## config.mk

```make
export PLATFORM = asap7
export DESIGN_NAME = proc_sequencer_flat
export DESIGN_NICKNAME = d
export VERILOG_FILES = /design/src/rtl/proc_sequencer_pkg.sv /design/src/rtl/proc_sequencer_if.sv /design/src/rtl/proc_sequencer_watchdog.sv /design/src/rtl/proc_sequencer.sv /design/src/flat_wrapper.sv
export SDC_FILE = /design/constraint.sdc
export NUM_CORES = 1
export LEC_CHECK = 0
export BUFFER_PORTS_ARGS = -buffer_cell BUFx2_ASAP7_75t_R
export CAP_MARGIN = 20
export CORE_MARGIN = 1
export CORE_UTILIZATION = 57
export CORNER = WC
export CTS_CLUSTER_SIZE = 25
export DETAILED_ROUTE_END_ITERATION = 12
export HOLD_SLACK_MARGIN = 2.0
export PLACE_DENSITY = 0.87
export SKIP_CTS_REPAIR_TIMING = 1
export SLEW_MARGIN = 30
export SYNTH_ARGS = -nofsm -noshare
export SYNTH_HDL_FRONTEND = slang
export SYNTH_SLANG_ARGS = --single-unit
export TNS_END_PERCENT = 1
```

## constraint.sdc

```tcl
# times in ps, capacitances in fF
create_clock -name clock -period 570 [get_ports clock]
set_clock_uncertainty 5 [all_clocks]
set_input_delay 28.5 -clock clock [delete_from_list [all_inputs] [get_ports clock]]
set_output_delay 28.5 -clock clock [all_outputs]
set_load 5 [all_outputs]
```

## src/rtl/proc_sequencer_pkg.sv

```systemverilog
`default_nettype none
// ============================================================================
// Module      : proc_pkg
// Description : Shared constants and types for the 9-bit processor sequencer:
//               word width, opcode encodings and the sequencer state encoding.
// Revision    : 1.0 - initial release
// ============================================================================
package proc_pkg;

    localparam int WORD_W = 9;

    localparam logic [2:0] OP_MV   = 3'd0;
    localparam logic [2:0] OP_MVI  = 3'd1;
    localparam logic [2:0] OP_ADD  = 3'd2;
    localparam logic [2:0] OP_SUB  = 3'd3;
    localparam logic [2:0] OP_HALT = 3'd7;

    typedef enum logic [3:0] {
        ST_DRAIN     = 4'd0,
        ST_IDLE      = 4'd1,
        ST_FETCH     = 4'd2,
        ST_DECODE    = 4'd3,
        ST_FETCH_IMM = 4'd4,
        ST_LATCH_IMM = 4'd5,
        ST_ISSUE     = 4'd6,
        ST_EXEC      = 4'd7,
        ST_HALT      = 4'd8,
        ST_ERROR     = 4'd9
    } seq_state_t;

    // Opcode lives in the top three bits of every instruction word.
    function automatic logic [2:0] opcode_of(input logic [WORD_W-1:0] word);
        return word[WORD_W-1 -: 3];
    endfunction

endpackage
`default_nettype wire

```

## src/rtl/proc_sequencer_if.sv

```systemverilog
`default_nettype none
// ============================================================================
// Module      : proc_sequencer_if
// Description : Instruction-memory and processor-side bus of the sequencer.
//               master = sequencer, slave = memory + processor.
// Revision    : 1.0 - initial release
// ============================================================================
interface proc_sequencer_if #(
    parameter int ADDR_W = 5
);
    import proc_pkg::*;

    logic              mem_rd;
    logic [ADDR_W-1:0] mem_addr;
    logic [WORD_W-1:0] mem_data;
    logic [WORD_W-1:0] proc_din;
    logic              proc_run;
    logic              proc_done;

    modport master (
        output mem_rd, mem_addr, proc_din, proc_run,
        input  mem_data, proc_done
    );

    modport slave (
        input  mem_rd, mem_addr, proc_din, proc_run,
        output mem_data, proc_done
    );

endinterface
`default_nettype wire

```

## src/rtl/proc_sequencer_watchdog.sv

```systemverilog
`default_nettype none
// ============================================================================
// Module      : seq_watchdog
// Description : Up-counter with synchronous clear and enable, expiring at
//               TIMEOUT-1. Reset loads PRELOAD so the same counter can time a
//               shorter interval (TIMEOUT-PRELOAD cycles) straight out of reset.
// Revision    : 1.0 - initial release
// ============================================================================
module seq_watchdog #(
    parameter int TIMEOUT = 8,
    parameter int PRELOAD = 0
) (
    input  wire  clock,
    input  wire  resetn,
    input  wire  clear,
    input  wire  enable,
    output logic expire
);
    localparam int              CW        = (TIMEOUT > 1) ? $clog2(TIMEOUT) : 1;
    localparam logic [CW-1:0]   c_last    = CW'(TIMEOUT - 1);
    localparam logic [CW-1:0]   c_preload = CW'(PRELOAD);

    logic [CW-1:0] r_count;

    // Count enabled cycles; hold once expired so the flag stays stable.
    always_ff @(posedge clock or negedge resetn) begin
        if (!resetn) begin
            r_count <= c_preload;
        end else if (clear) begin
            r_count <= '0;
        end else if (enable && !expire) begin
            r_count <= r_count + 1'b1;
        end
    end

    assign expire = (r_count == c_last);

endmodule
`default_nettype wire

```

## src/rtl/proc_sequencer.sv

```systemverilog
`default_nettype none
// ============================================================================
// Module      : proc_sequencer
// Description : Program sequencer for the 9-bit simple processor. Fetches
//               words from a 1-cycle synchronous memory, issues each with a
//               single run pulse, supplies mvi immediates in processor T1,
//               counts retired instructions and stops on halt, stop or
//               watchdog timeout.
// Revision    : 1.0 - initial release
// ============================================================================
module proc_sequencer
    import proc_pkg::*;
#(
    parameter int ADDR_W  = 5,
    parameter int TIMEOUT = 8,
    parameter int DRAIN   = 3
) (
    input  wire               clock,
    input  wire               resetn,
    input  wire               start,
    input  wire [ADDR_W-1:0]  start_addr,
    input  wire               stop,
    proc_sequencer_if.master  bus,
    output logic              busy,
    output logic              halted,
    output logic              error,
    output logic [15:0]       instr_count
);
    seq_state_t         r_state;
    logic [ADDR_W-1:0]  r_pc;
    logic [WORD_W-1:0]  r_instr;
    logic [WORD_W-1:0]  r_imm;
    logic               r_busy;
    logic               r_halted;
    logic               r_error;
    logic [15:0]        r_count;

    logic [2:0]         w_op;
    logic [2:0]         w_mem_op;
    logic               w_wd_clear;
    logic               w_wd_enable;
    logic               w_wd_expire;

    assign w_op     = opcode_of(r_instr);
    assign w_mem_op = opcode_of(bus.mem_data);

    // One counter serves both the post-reset drain (preloaded so it expires
    // after DRAIN cycles) and the EXEC watchdog (cleared in ISSUE).
    assign w_wd_clear  = (r_state == ST_ISSUE);
    assign w_wd_enable = (r_state == ST_DRAIN) || (r_state == ST_EXEC);

    seq_watchdog #(
        .TIMEOUT (TIMEOUT),
        .PRELOAD (TIMEOUT - DRAIN)
    ) u_watchdog (
        .clock  (clock),
        .resetn (resetn),
        .clear  (w_wd_clear),
        .enable (w_wd_enable),
        .expire (w_wd_expire)
    );

    // Sequencer FSM with registered status outputs.
    always_ff @(posedge clock or negedge resetn) begin
        if (!resetn) begin
            r_state  <= ST_DRAIN;
            r_pc     <= '0;
            r_instr  <= '0;
            r_imm    <= '0;
            r_busy   <= 1'b0;
            r_halted <= 1'b0;
            r_error  <= 1'b0;
            r_count  <= '0;
        end else begin
            case (r_state)
                ST_DRAIN: begin
                    if (w_wd_expire) begin
                        r_state <= ST_IDLE;
                    end
                end
                ST_IDLE, ST_HALT, ST_ERROR: begin
                    if (start) begin
                        r_pc     <= start_addr;
                        r_halted <= 1'b0;
                        r_error  <= 1'b0;
                        r_count  <= '0;
                        r_busy   <= 1'b1;
                        r_state  <= ST_FETCH;
                    end
                end
                ST_FETCH: begin
                    r_state <= ST_DECODE;
                end
                ST_DECODE: begin
                    r_instr <= bus.mem_data;
                    r_pc    <= r_pc + 1'b1;
                    if (w_mem_op == OP_HALT) begin
                        r_halted <= 1'b1;
                        r_busy   <= 1'b0;
                        r_state  <= ST_HALT;
                    end else if (w_mem_op == OP_MVI) begin
                        r_state <= ST_FETCH_IMM;
                    end else begin
                        r_state <= ST_ISSUE;
                    end
                end
                ST_FETCH_IMM: begin
                    r_state <= ST_LATCH_IMM;
                end
                ST_LATCH_IMM: begin
                    r_imm   <= bus.mem_data;
                    r_pc    <= r_pc + 1'b1;
                    r_state <= ST_ISSUE;
                end
                ST_ISSUE: begin
                    r_state <= ST_EXEC;
                end
                ST_EXEC: begin
                    // done takes priority over a simultaneous watchdog expiry
                    if (bus.proc_done) begin
                        if (r_count != 16'hFFFF) begin
                            r_count <= r_count + 16'd1;
                        end
                        if (stop) begin
                            r_busy  <= 1'b0;
                            r_state <= ST_IDLE;
                        end else begin
                            r_state <= ST_FETCH;
                        end
                    end else if (w_wd_expire) begin
                        r_error <= 1'b1;
                        r_busy  <= 1'b0;
                        r_state <= ST_ERROR;
                    end
                end
                default: begin
                    r_busy  <= 1'b0;
                    r_state <= ST_DRAIN;
                end
            endcase
        end
    end

    // Memory and processor strobes decode directly from the state register.
    assign bus.mem_rd   = (r_state == ST_FETCH) || (r_state == ST_FETCH_IMM);
    assign bus.mem_addr = r_pc;
    assign bus.proc_run = (r_state == ST_ISSUE);
    assign bus.proc_din = (r_state == ST_ISSUE)                       ? r_instr :
                          ((r_state == ST_EXEC) && (w_op == OP_MVI))  ? r_imm   :
                                                                        '0;

    assign busy        = r_busy;
    assign halted      = r_halted;
    assign error       = r_error;
    assign instr_count = r_count;

endmodule
`default_nettype wire

```

## src/flat_wrapper.sv

```systemverilog
// flat-port wrapper written by rule: the top's interface ports become plain ports
module proc_sequencer_flat import proc_pkg::*;
#(
    parameter int ADDR_W  = 5,
    parameter int TIMEOUT = 8,
    parameter int DRAIN   = 3
)
  (clock, resetn, start, start_addr, stop, busy, halted, error, instr_count, bus_mem_rd, bus_mem_addr, bus_proc_din, bus_proc_run, bus_mem_data, bus_proc_done);
  proc_sequencer_if #(.ADDR_W(ADDR_W)) bus_i ();
  input  wire clock;
  input  wire resetn;
  input  wire start;
  input  wire [ADDR_W-1:0] start_addr;
  input  wire stop;
  output logic busy;
  output logic halted;
  output logic error;
  output logic [15:0] instr_count;
  output wire logic [$bits(bus_i.mem_rd)-1:0] bus_mem_rd;
  output wire logic [$bits(bus_i.mem_addr)-1:0] bus_mem_addr;
  output wire logic [$bits(bus_i.proc_din)-1:0] bus_proc_din;
  output wire logic [$bits(bus_i.proc_run)-1:0] bus_proc_run;
  input wire logic [$bits(bus_i.mem_data)-1:0] bus_mem_data;
  input wire logic [$bits(bus_i.proc_done)-1:0] bus_proc_done;
  assign bus_mem_rd = bus_i.mem_rd;
  assign bus_mem_addr = bus_i.mem_addr;
  assign bus_proc_din = bus_i.proc_din;
  assign bus_proc_run = bus_i.proc_run;
  assign bus_i.mem_data = bus_mem_data;
  assign bus_i.proc_done = bus_proc_done;
  proc_sequencer #(.ADDR_W(ADDR_W), .TIMEOUT(TIMEOUT), .DRAIN(DRAIN)) u_core (.clock(clock), .resetn(resetn), .start(start), .start_addr(start_addr), .stop(stop), .bus(bus_i), .busy(busy), .halted(halted), .error(error), .instr_count(instr_count));
endmodule
```

==> summary.md, run 1 <==
| Metric | Value |
|---|---|
| Status | completed |
| Final worst setup slack | about 16 ps |
| Area of the multi-input gates | 20.1 sq um |
| Number of port buffers | 53 |
| CTS Buf Count | 5 |
| Ant diodes | 0 |
| Fin nets | 459 |
| Io pins | 54 |
| Final Util | 0.744 |
| P&R area growth vs syn | 27.1% |
| # DRC | 0 |
| Rel. slew slack | 0.591 |
| Hold Violations, Final | 0 |
| Sequential share of the synthesized area | 0.444 |
| Sw Pwr | roughly 0.19 mW |
| Max cap viols | 0 |
| Crit-path max FO | 7 |
| Share of layout cells above drive strength 1 | 0.372 |
| Final min period | roughly 550 ps |
| Vias | approximately 3400 |
| Routed Antenna Nets | 0 |
| RSZ-0062 raised after global routing | no |
| Post-DP HPWL | 624 um |
| Cells taking the most area after synthesis | DFFASRHQNx1, AO21x1, NOR2x1 |
| Die area | 112 sq um |
| GRT overflow | 0 |
| Net Sw Frac | 0.429 |
| Rows | 31 |
| Top FF cell, synth | DFFASRHQNx1 |
| Die height | around 11 um |
| CTS root buf | BUFx2 |
| Element type at the critical path end | output pin |
| Mapped Cells | 295 |
| Avg Vias per Cell | 6.85 |
| Worst EP required | roughly 540 ps |
| Post-Syn Area | around 42 sq um |
| Largest net degree at the start of global routing | 19 |
| Pre-CTS setup slack | 71.0 ps |
| Longest Clk Path Bufs | 2 |
| Synth top area share | 0.444 |
| Syn Area/Cell | 0.142 sq um |
| CP Data Arrival Time | 521 ps |
| Clk pwr share | 0.104 |
| Placed cell area | 48.7 sq um |
| Register area | around 19 sq um |
| Gr usage total | 0.0911 |
| Final setup viols | 0 |
| VDD IR max | roughly 2.8 mV |
| Most frequent cell after synthesis | DFFASRHQNx1 |
| # clock sinks | 49 |
| Routed len/inst | ~1.8 um |
| Gate power share | 0.572 |
| Power Density | 8120 nW/um^2 |
| Final number of max-transition violations | 0 |
| Cell variety after synth | 35 |
| Post-synthesis register bit count | 49 |
| Layout fillers | 366 |
| Post-synth top cells | DFFASRHQNx1, INVx1, AO21x1 |
| Pre-antenna DRT Iters | 5 |
| Worst setup SP type | flop |
| Final WL | 893 um |
| Yosys warns | 1 |
| Flop pwr share | 0.324 |
| Critical Setup Path Class | flop to output pin |
| Die Wd | 10.6 um |
| First-pass GRT wire length | 1320 um |
| Hold Crit Class | input port to flop |
| Worst-Skew Late Latency | between 80 and 90 ps |
| Max frequency | 1.80 GHz |
| CTS H-Tree Depth | 2 |
| P_leak | between 500 and 600 nW |
| Gp weighted congestion | between 0.5 and 0.6 |
| Internal power | 0.246 mW |
| DRT iter0 DRCs | 78 |
| CTS tree | built |
| Number of global-route vias before repair | 2898 |
| Least-Margin Pin Slew | 131 ps |
| Final Cell Area | around 53 sq um |
| R2R Setup Slk | 57 ps |
| Final period util | 0.972 |
| Clk pin slew, worst setup/hold paths | around 70 ps |
| Yosys top cell by area | DFFASRHQNx1 |
| FFs w/ async S/R, synth | 1.00 |
| Core box area | 71.4 sq um |
| Initial Util | 0.585 |
-- layout by cell type (no fill, tap or decap), types with 5 or more instances in the layout --
cell / count
NAND2x1: 15
AO21x1: 28
AO22x1: 5
NOR2x1: 21
OA21x2: 18
INVx1: 35
TIEHIx1: 49
BUFx2: 109
OAI22x1: 10
DFFASRHQNx1: 49
AO32x1: 11
AND3x1: 13
AOI21x1: 5
XNOR2x2: 5
OR2x2: 10
OR4x1: 5
AND2x2: 10
OR3x1: 12
-- path summary, 6_finish.rpt --
kind	from	to	depth (start not counted)
setup / recovery	u_core.r_state[0]	bus_proc_din[0]	5
hold / removal	bus_proc_done	u_core.instr_count[8]	3
setup reg to reg	u_core.r_state[3]	u_core.instr_count[9]	6
hold reg to reg	u_core.error	u_core.error	1
max in group asynchronous	resetn	u_core.instr_count[6]	7
min in group asynchronous	resetn	u_core.r_instr[1]	5
-- cell type report --
type	count	share of cell area
Clock buffer	7	0.0145
Clock inverter	1	0.00165
Inverter	35	0.0288
Multi-Input combinational cell	193	0.379
Sequential cell	49	0.350
Tap cell	62	0.0340
Tie cell	49	0.0403
Timing Repair Buffer	107	0.152
-- power by group through the flow --
stage,combinational (mW),sequential (mW),clock (mW)
3_5_place_dp,0.223,0.142,0
3_3_place_gp,0.221,0.141,0
5_1_grt,0.256,0.141,0.0473
2_1_floorplan,0.199,0.135,0
6_report,0.247,0.140,0.0449
4_1_cts,0.225,0.140,0.0450
-- sequential cells by signal (all words and copies together) (netlist names) --
register and cells:
u_core.halted 1, u_core.instr_count 16, u_core.r_imm 9, u_core.busy 1
u_core.error 1, u_core.u_watchdog.r_count 3, u_core.r_state 4, u_core.bus.mem_addr 5
u_core.r_instr 9
-- layer usage --
metal,routed length (um),global-route usage
M6,0,0
M4,112,0.0277
M3,454,0.182
M5,34,0.0258
M2,291,0.210
M7,0,0
-- per-stage QoR --
stage	std cells	hold slack [ps]	setup TNS, ps	total power [mW]
global placement	446	61.4	0	0.362
finish	503	8.97	0	0.432
CTS	456	-84.4	-155	0.410
global route	503	2.12	0	0.444
detailed placement	448	26.0	0	0.366
floorplan	343	-19.3	0	0.334
-- cells by family after synthesis --
| logic type | after synthesis | synth area share |
|---|---|---|
| flops | 49 | 0.444 |
| other cells | 1 | 0.00105 |
| simple gates | 99 | 0.222 |
| buf+inv | 53 | 0.0753 |
| compound gates | 87 | 0.234 |
| xor+xnor | 6 | 0.0230 |
-- critical path: stages (launching register included) --
cell and delay (ps):
DFFASRHQNx1 147, OR2x2 56, OR3x1 70, OR3x2 79, OAI22x1 29, BUFx2 52
No activity file was read; power rests on OpenSTA's default activity.
==> run 2, diff against run 1 <==
CORE_MARGIN = unset   (was 1)
SETUP_SLACK_MARGIN = 40.0   (was unset)
==> run 2 against run 1 <==
  * Maximum frequency increased by 4.2%
  * First-iteration DRC count decreased by 3.8%
  * Total power increased by 0.49%
  * Core utilization increased by 0.39 points
  * Combinational power about the same
  * Die area unchanged
  * Via count decreased by 0.75%
  * Setup slack improved by 22 ps
  * Sequential cell count unchanged
  * Clock-buffer cell count unchanged
  * Critical path depth unchanged
  * Critical endpoint unchanged
  * Largest power group unchanged
  * Highest routed layer unchanged
==> summary.md, run 2 (synthesized netlist as in run 1, its figures left out) <==
| Metric | Value |
|---|---|
| Net Sw Frac | 0.427 (was 0.429) |
| Final cell count without fillers | 505 (was 503) |
| Rows | 31 (unchanged) |
| Initial Util | 0.585 (unchanged) |
| Pre-CTS setup slack | 71.0 ps (unchanged) |
| Flop pwr share | 0.322 (was 0.324) |
| Routed len/inst | 1.76 um (was 1.78 um) |
| Ant diodes | 0 (unchanged) |
| # DRC | 0 (unchanged) |
| P&R area growth vs syn | 27.8% (was 27.1%) |
| Worst reg2reg startpoint | u_core.r_state[3] (unchanged) |
| Rel. slew slack | 0.589 (was 0.591) |
| Max stage delay on crit path | 145 ps (was 147 ps) |
| Final period util | 0.933 (was 0.972) |
| # clock sinks | 49 (unchanged) |
| Cells after DPL | 448 (unchanged) |
| CTS Buf Count | 5 (unchanged) |
| Largest net degree at the start of global routing | 19 (unchanged) |
| Critical path's top delay family | simple AND/OR/NAND/NOR gates (unchanged) |
| Vias | 3421 (was 3447) |
| Clk pin slew, worst setup/hold paths | 72 ps (was 71 ps) |
| Die area | 112 sq um (unchanged) |
| Longest Clk Path Bufs | 2 (unchanged) |
| Max cap viols | 0 (unchanged) |
| Commonest non-fill, non-tap cell in the layout | BUFx2 (unchanged) |
| CP Data Arrival Time | 499 ps (was 521 ps) |
| Power Density | 8120 nW/um^2 (about the same) |
| Routed Antenna Nets | 0 (unchanged) |
| CTS root buf | BUFx2 (unchanged) |
| Gr usage total | 0.0911 (unchanged) |
| Final WL | 890 um (was 893 um) |
| P_leak | 553 nW (was 542 nW) |
| RSZ-0062 raised after global routing | yes (was no) |
| Die height | 10.6 um (unchanged) |
| Critical Path Source | u_core.r_state[0] (unchanged) |
| Gate power share | 0.575 (was 0.572) |
| CTS tree | built (unchanged) |
| Core box area | 71.4 sq um (unchanged) |
| GRT overflow | 0 (unchanged) |
| Io pins | 54 (unchanged) |
| Hold Violations, Final | 0 (unchanged) |
| Slowest CP cell | DFFASRHQNx1 (unchanged) |
| Bufs and invs on worst path | 1 (unchanged) |
| Worst EP required | 537 ps (about the same) |
| Final number of max-transition violations | 0 (unchanged) |
| First-pass GRT wire length | 1320 um (unchanged) |
| Gp weighted congestion | 0.558 (unchanged) |
| Status | completed (unchanged) |
| Sw Pwr | 0.185 mW (about the same) |
| Avg Vias per Cell | 6.77 (was 6.85) |
| Number of global-route vias before repair | 2898 (unchanged) |
| Hold Crit Class | input port to async pin (was input port to flop) |
| Post-DP HPWL | 624 um (unchanged) |
| Final setup viols | 0 (unchanged) |
| Final min period | 532 ps (was 554 ps) |
| Clk pwr share | 0.104 (about the same) |
| Most frequent cells in the layout | BUFx2, DFFASRHQNx1, TIEHIx1, INVx1, AO21x1 (unchanged) |
| Critical Setup Path Class | flop to output pin (unchanged) |
| Internal power | 0.248 mW (was 0.246 mW) |
| Element type at the critical path end | output pin (unchanged) |
| Max frequency | 1.88 GHz (was 1.80 GHz) |
| CTS H-Tree Depth | 2 (unchanged) |
| Share of layout cells above drive strength 1 | 0.377 (was 0.372) |
| VDD IR max | 2.68 mV (was 2.81 mV) |
| Cell Chain, Critical Path | OR2x2 > OR3x1 > OR3x2 > OAI22x1 > BUFx3 (was OR2x2 > OR3x1 > OR3x2 > OAI22x1 > BUFx2) |
| Number of port buffers | 53 (unchanged) |
| DRT iter0 DRCs | 75 (was 78) |
| Die Wd | 10.6 um (unchanged) |
| Max reg flops | 16 (unchanged) |
| Fin nets | 461 (was 459) |
| Worst-Skew Late Latency | 86 ps (about the same) |
| Least-Margin Pin Slew | 131 ps (about the same) |
| Crit-path max FO | 7 (unchanged) |
| Final worst setup slack | 38.0 ps (was 15.7 ps) |
| Pre-antenna DRT Iters | 4 (was 5) |
| Worst setup SP type | flop (unchanged) |
[run 2: cell types whose count changed in the layout (fill, tap and decap cells not counted), sizes merged]
cell and delta:
BUF +2
[run 2: final cells by class]
type | instances | area [sq um]
Clock buffer | 7 | 0.773
Clock inverter | 1 | 0.0875
Fill cell | 366 | 18.0
Inverter | 35 | 1.53
Multi-Input combinational cell | 193 | 20.2
Sequential cell | 49 | 18.6
Tap cell | 62 | 1.81
Tie cell | 49 | 2.14
Timing Repair Buffer | 109 | 8.34
[run 2: final timing paths]
| path | endpoint | slack, ps | cells after the start |
|---|---|---|---|
| min in group clock | u_core.instr_count[8] | 9 | 3 |
| worst min-delay path | u_core.r_instr[1] | 9 | 5 |
| worst max register to register | u_core.instr_count[9] | 58 | 6 |
| max in group asynchronous | u_core.instr_count[6] | 388 | 7 |
| worst max-delay path | bus_proc_din[0] | 38 | 5 |
| worst min register to register | u_core.error | 76 | 1 |
[run 2: worst register-to-register path, delay by kind of cell, from the launching register on]
kind	cells	stage delay, ps
and+or+nand+nor	3	180
buffers and inverters	1	49
AOI/OAI and AO/OA	2	120
DFF	1	133
[run 2: per-stage QoR]
stage	TNS, ps	hold slack [ps]	utilization	instance area [sq um]	total power [mW]
finish	0	8.70	0.748	53.4	0.434
detailed placement	0	26.0	0.683	48.7	0.366
global placement	0	61.4	0.678	48.4	0.362
floorplan	0	-19.3	-	43.9	0.334
CTS	-155	-84.4	0.695	49.6	0.410
global route	0	1.56	0.748	53.4	0.447
[run 2: per-layer routing]
layer	vias to the layer above	wire, um	track usage	share of wire
M1	1274	-	-	-
M4	43	115	0.0277	0.13
M7	-	0	0	0
M6	0	0	0	0
M3	288	461	0.182	0.52
M2	1816	280	0.210	0.31
M5	0	32	0.0258	0.036
[run 2: power by group through the flow]
stage / sequential, mW / combinational, mW / clock [mW]
finish: 0.139 / 0.249 / 0.0450
global route: 0.141 / 0.258 / 0.0473
CTS: 0.140 / 0.225 / 0.0450
detailed placement: 0.142 / 0.223 / 0
global placement: 0.141 / 0.221 / 0
floorplan: 0.135 / 0.199 / 0
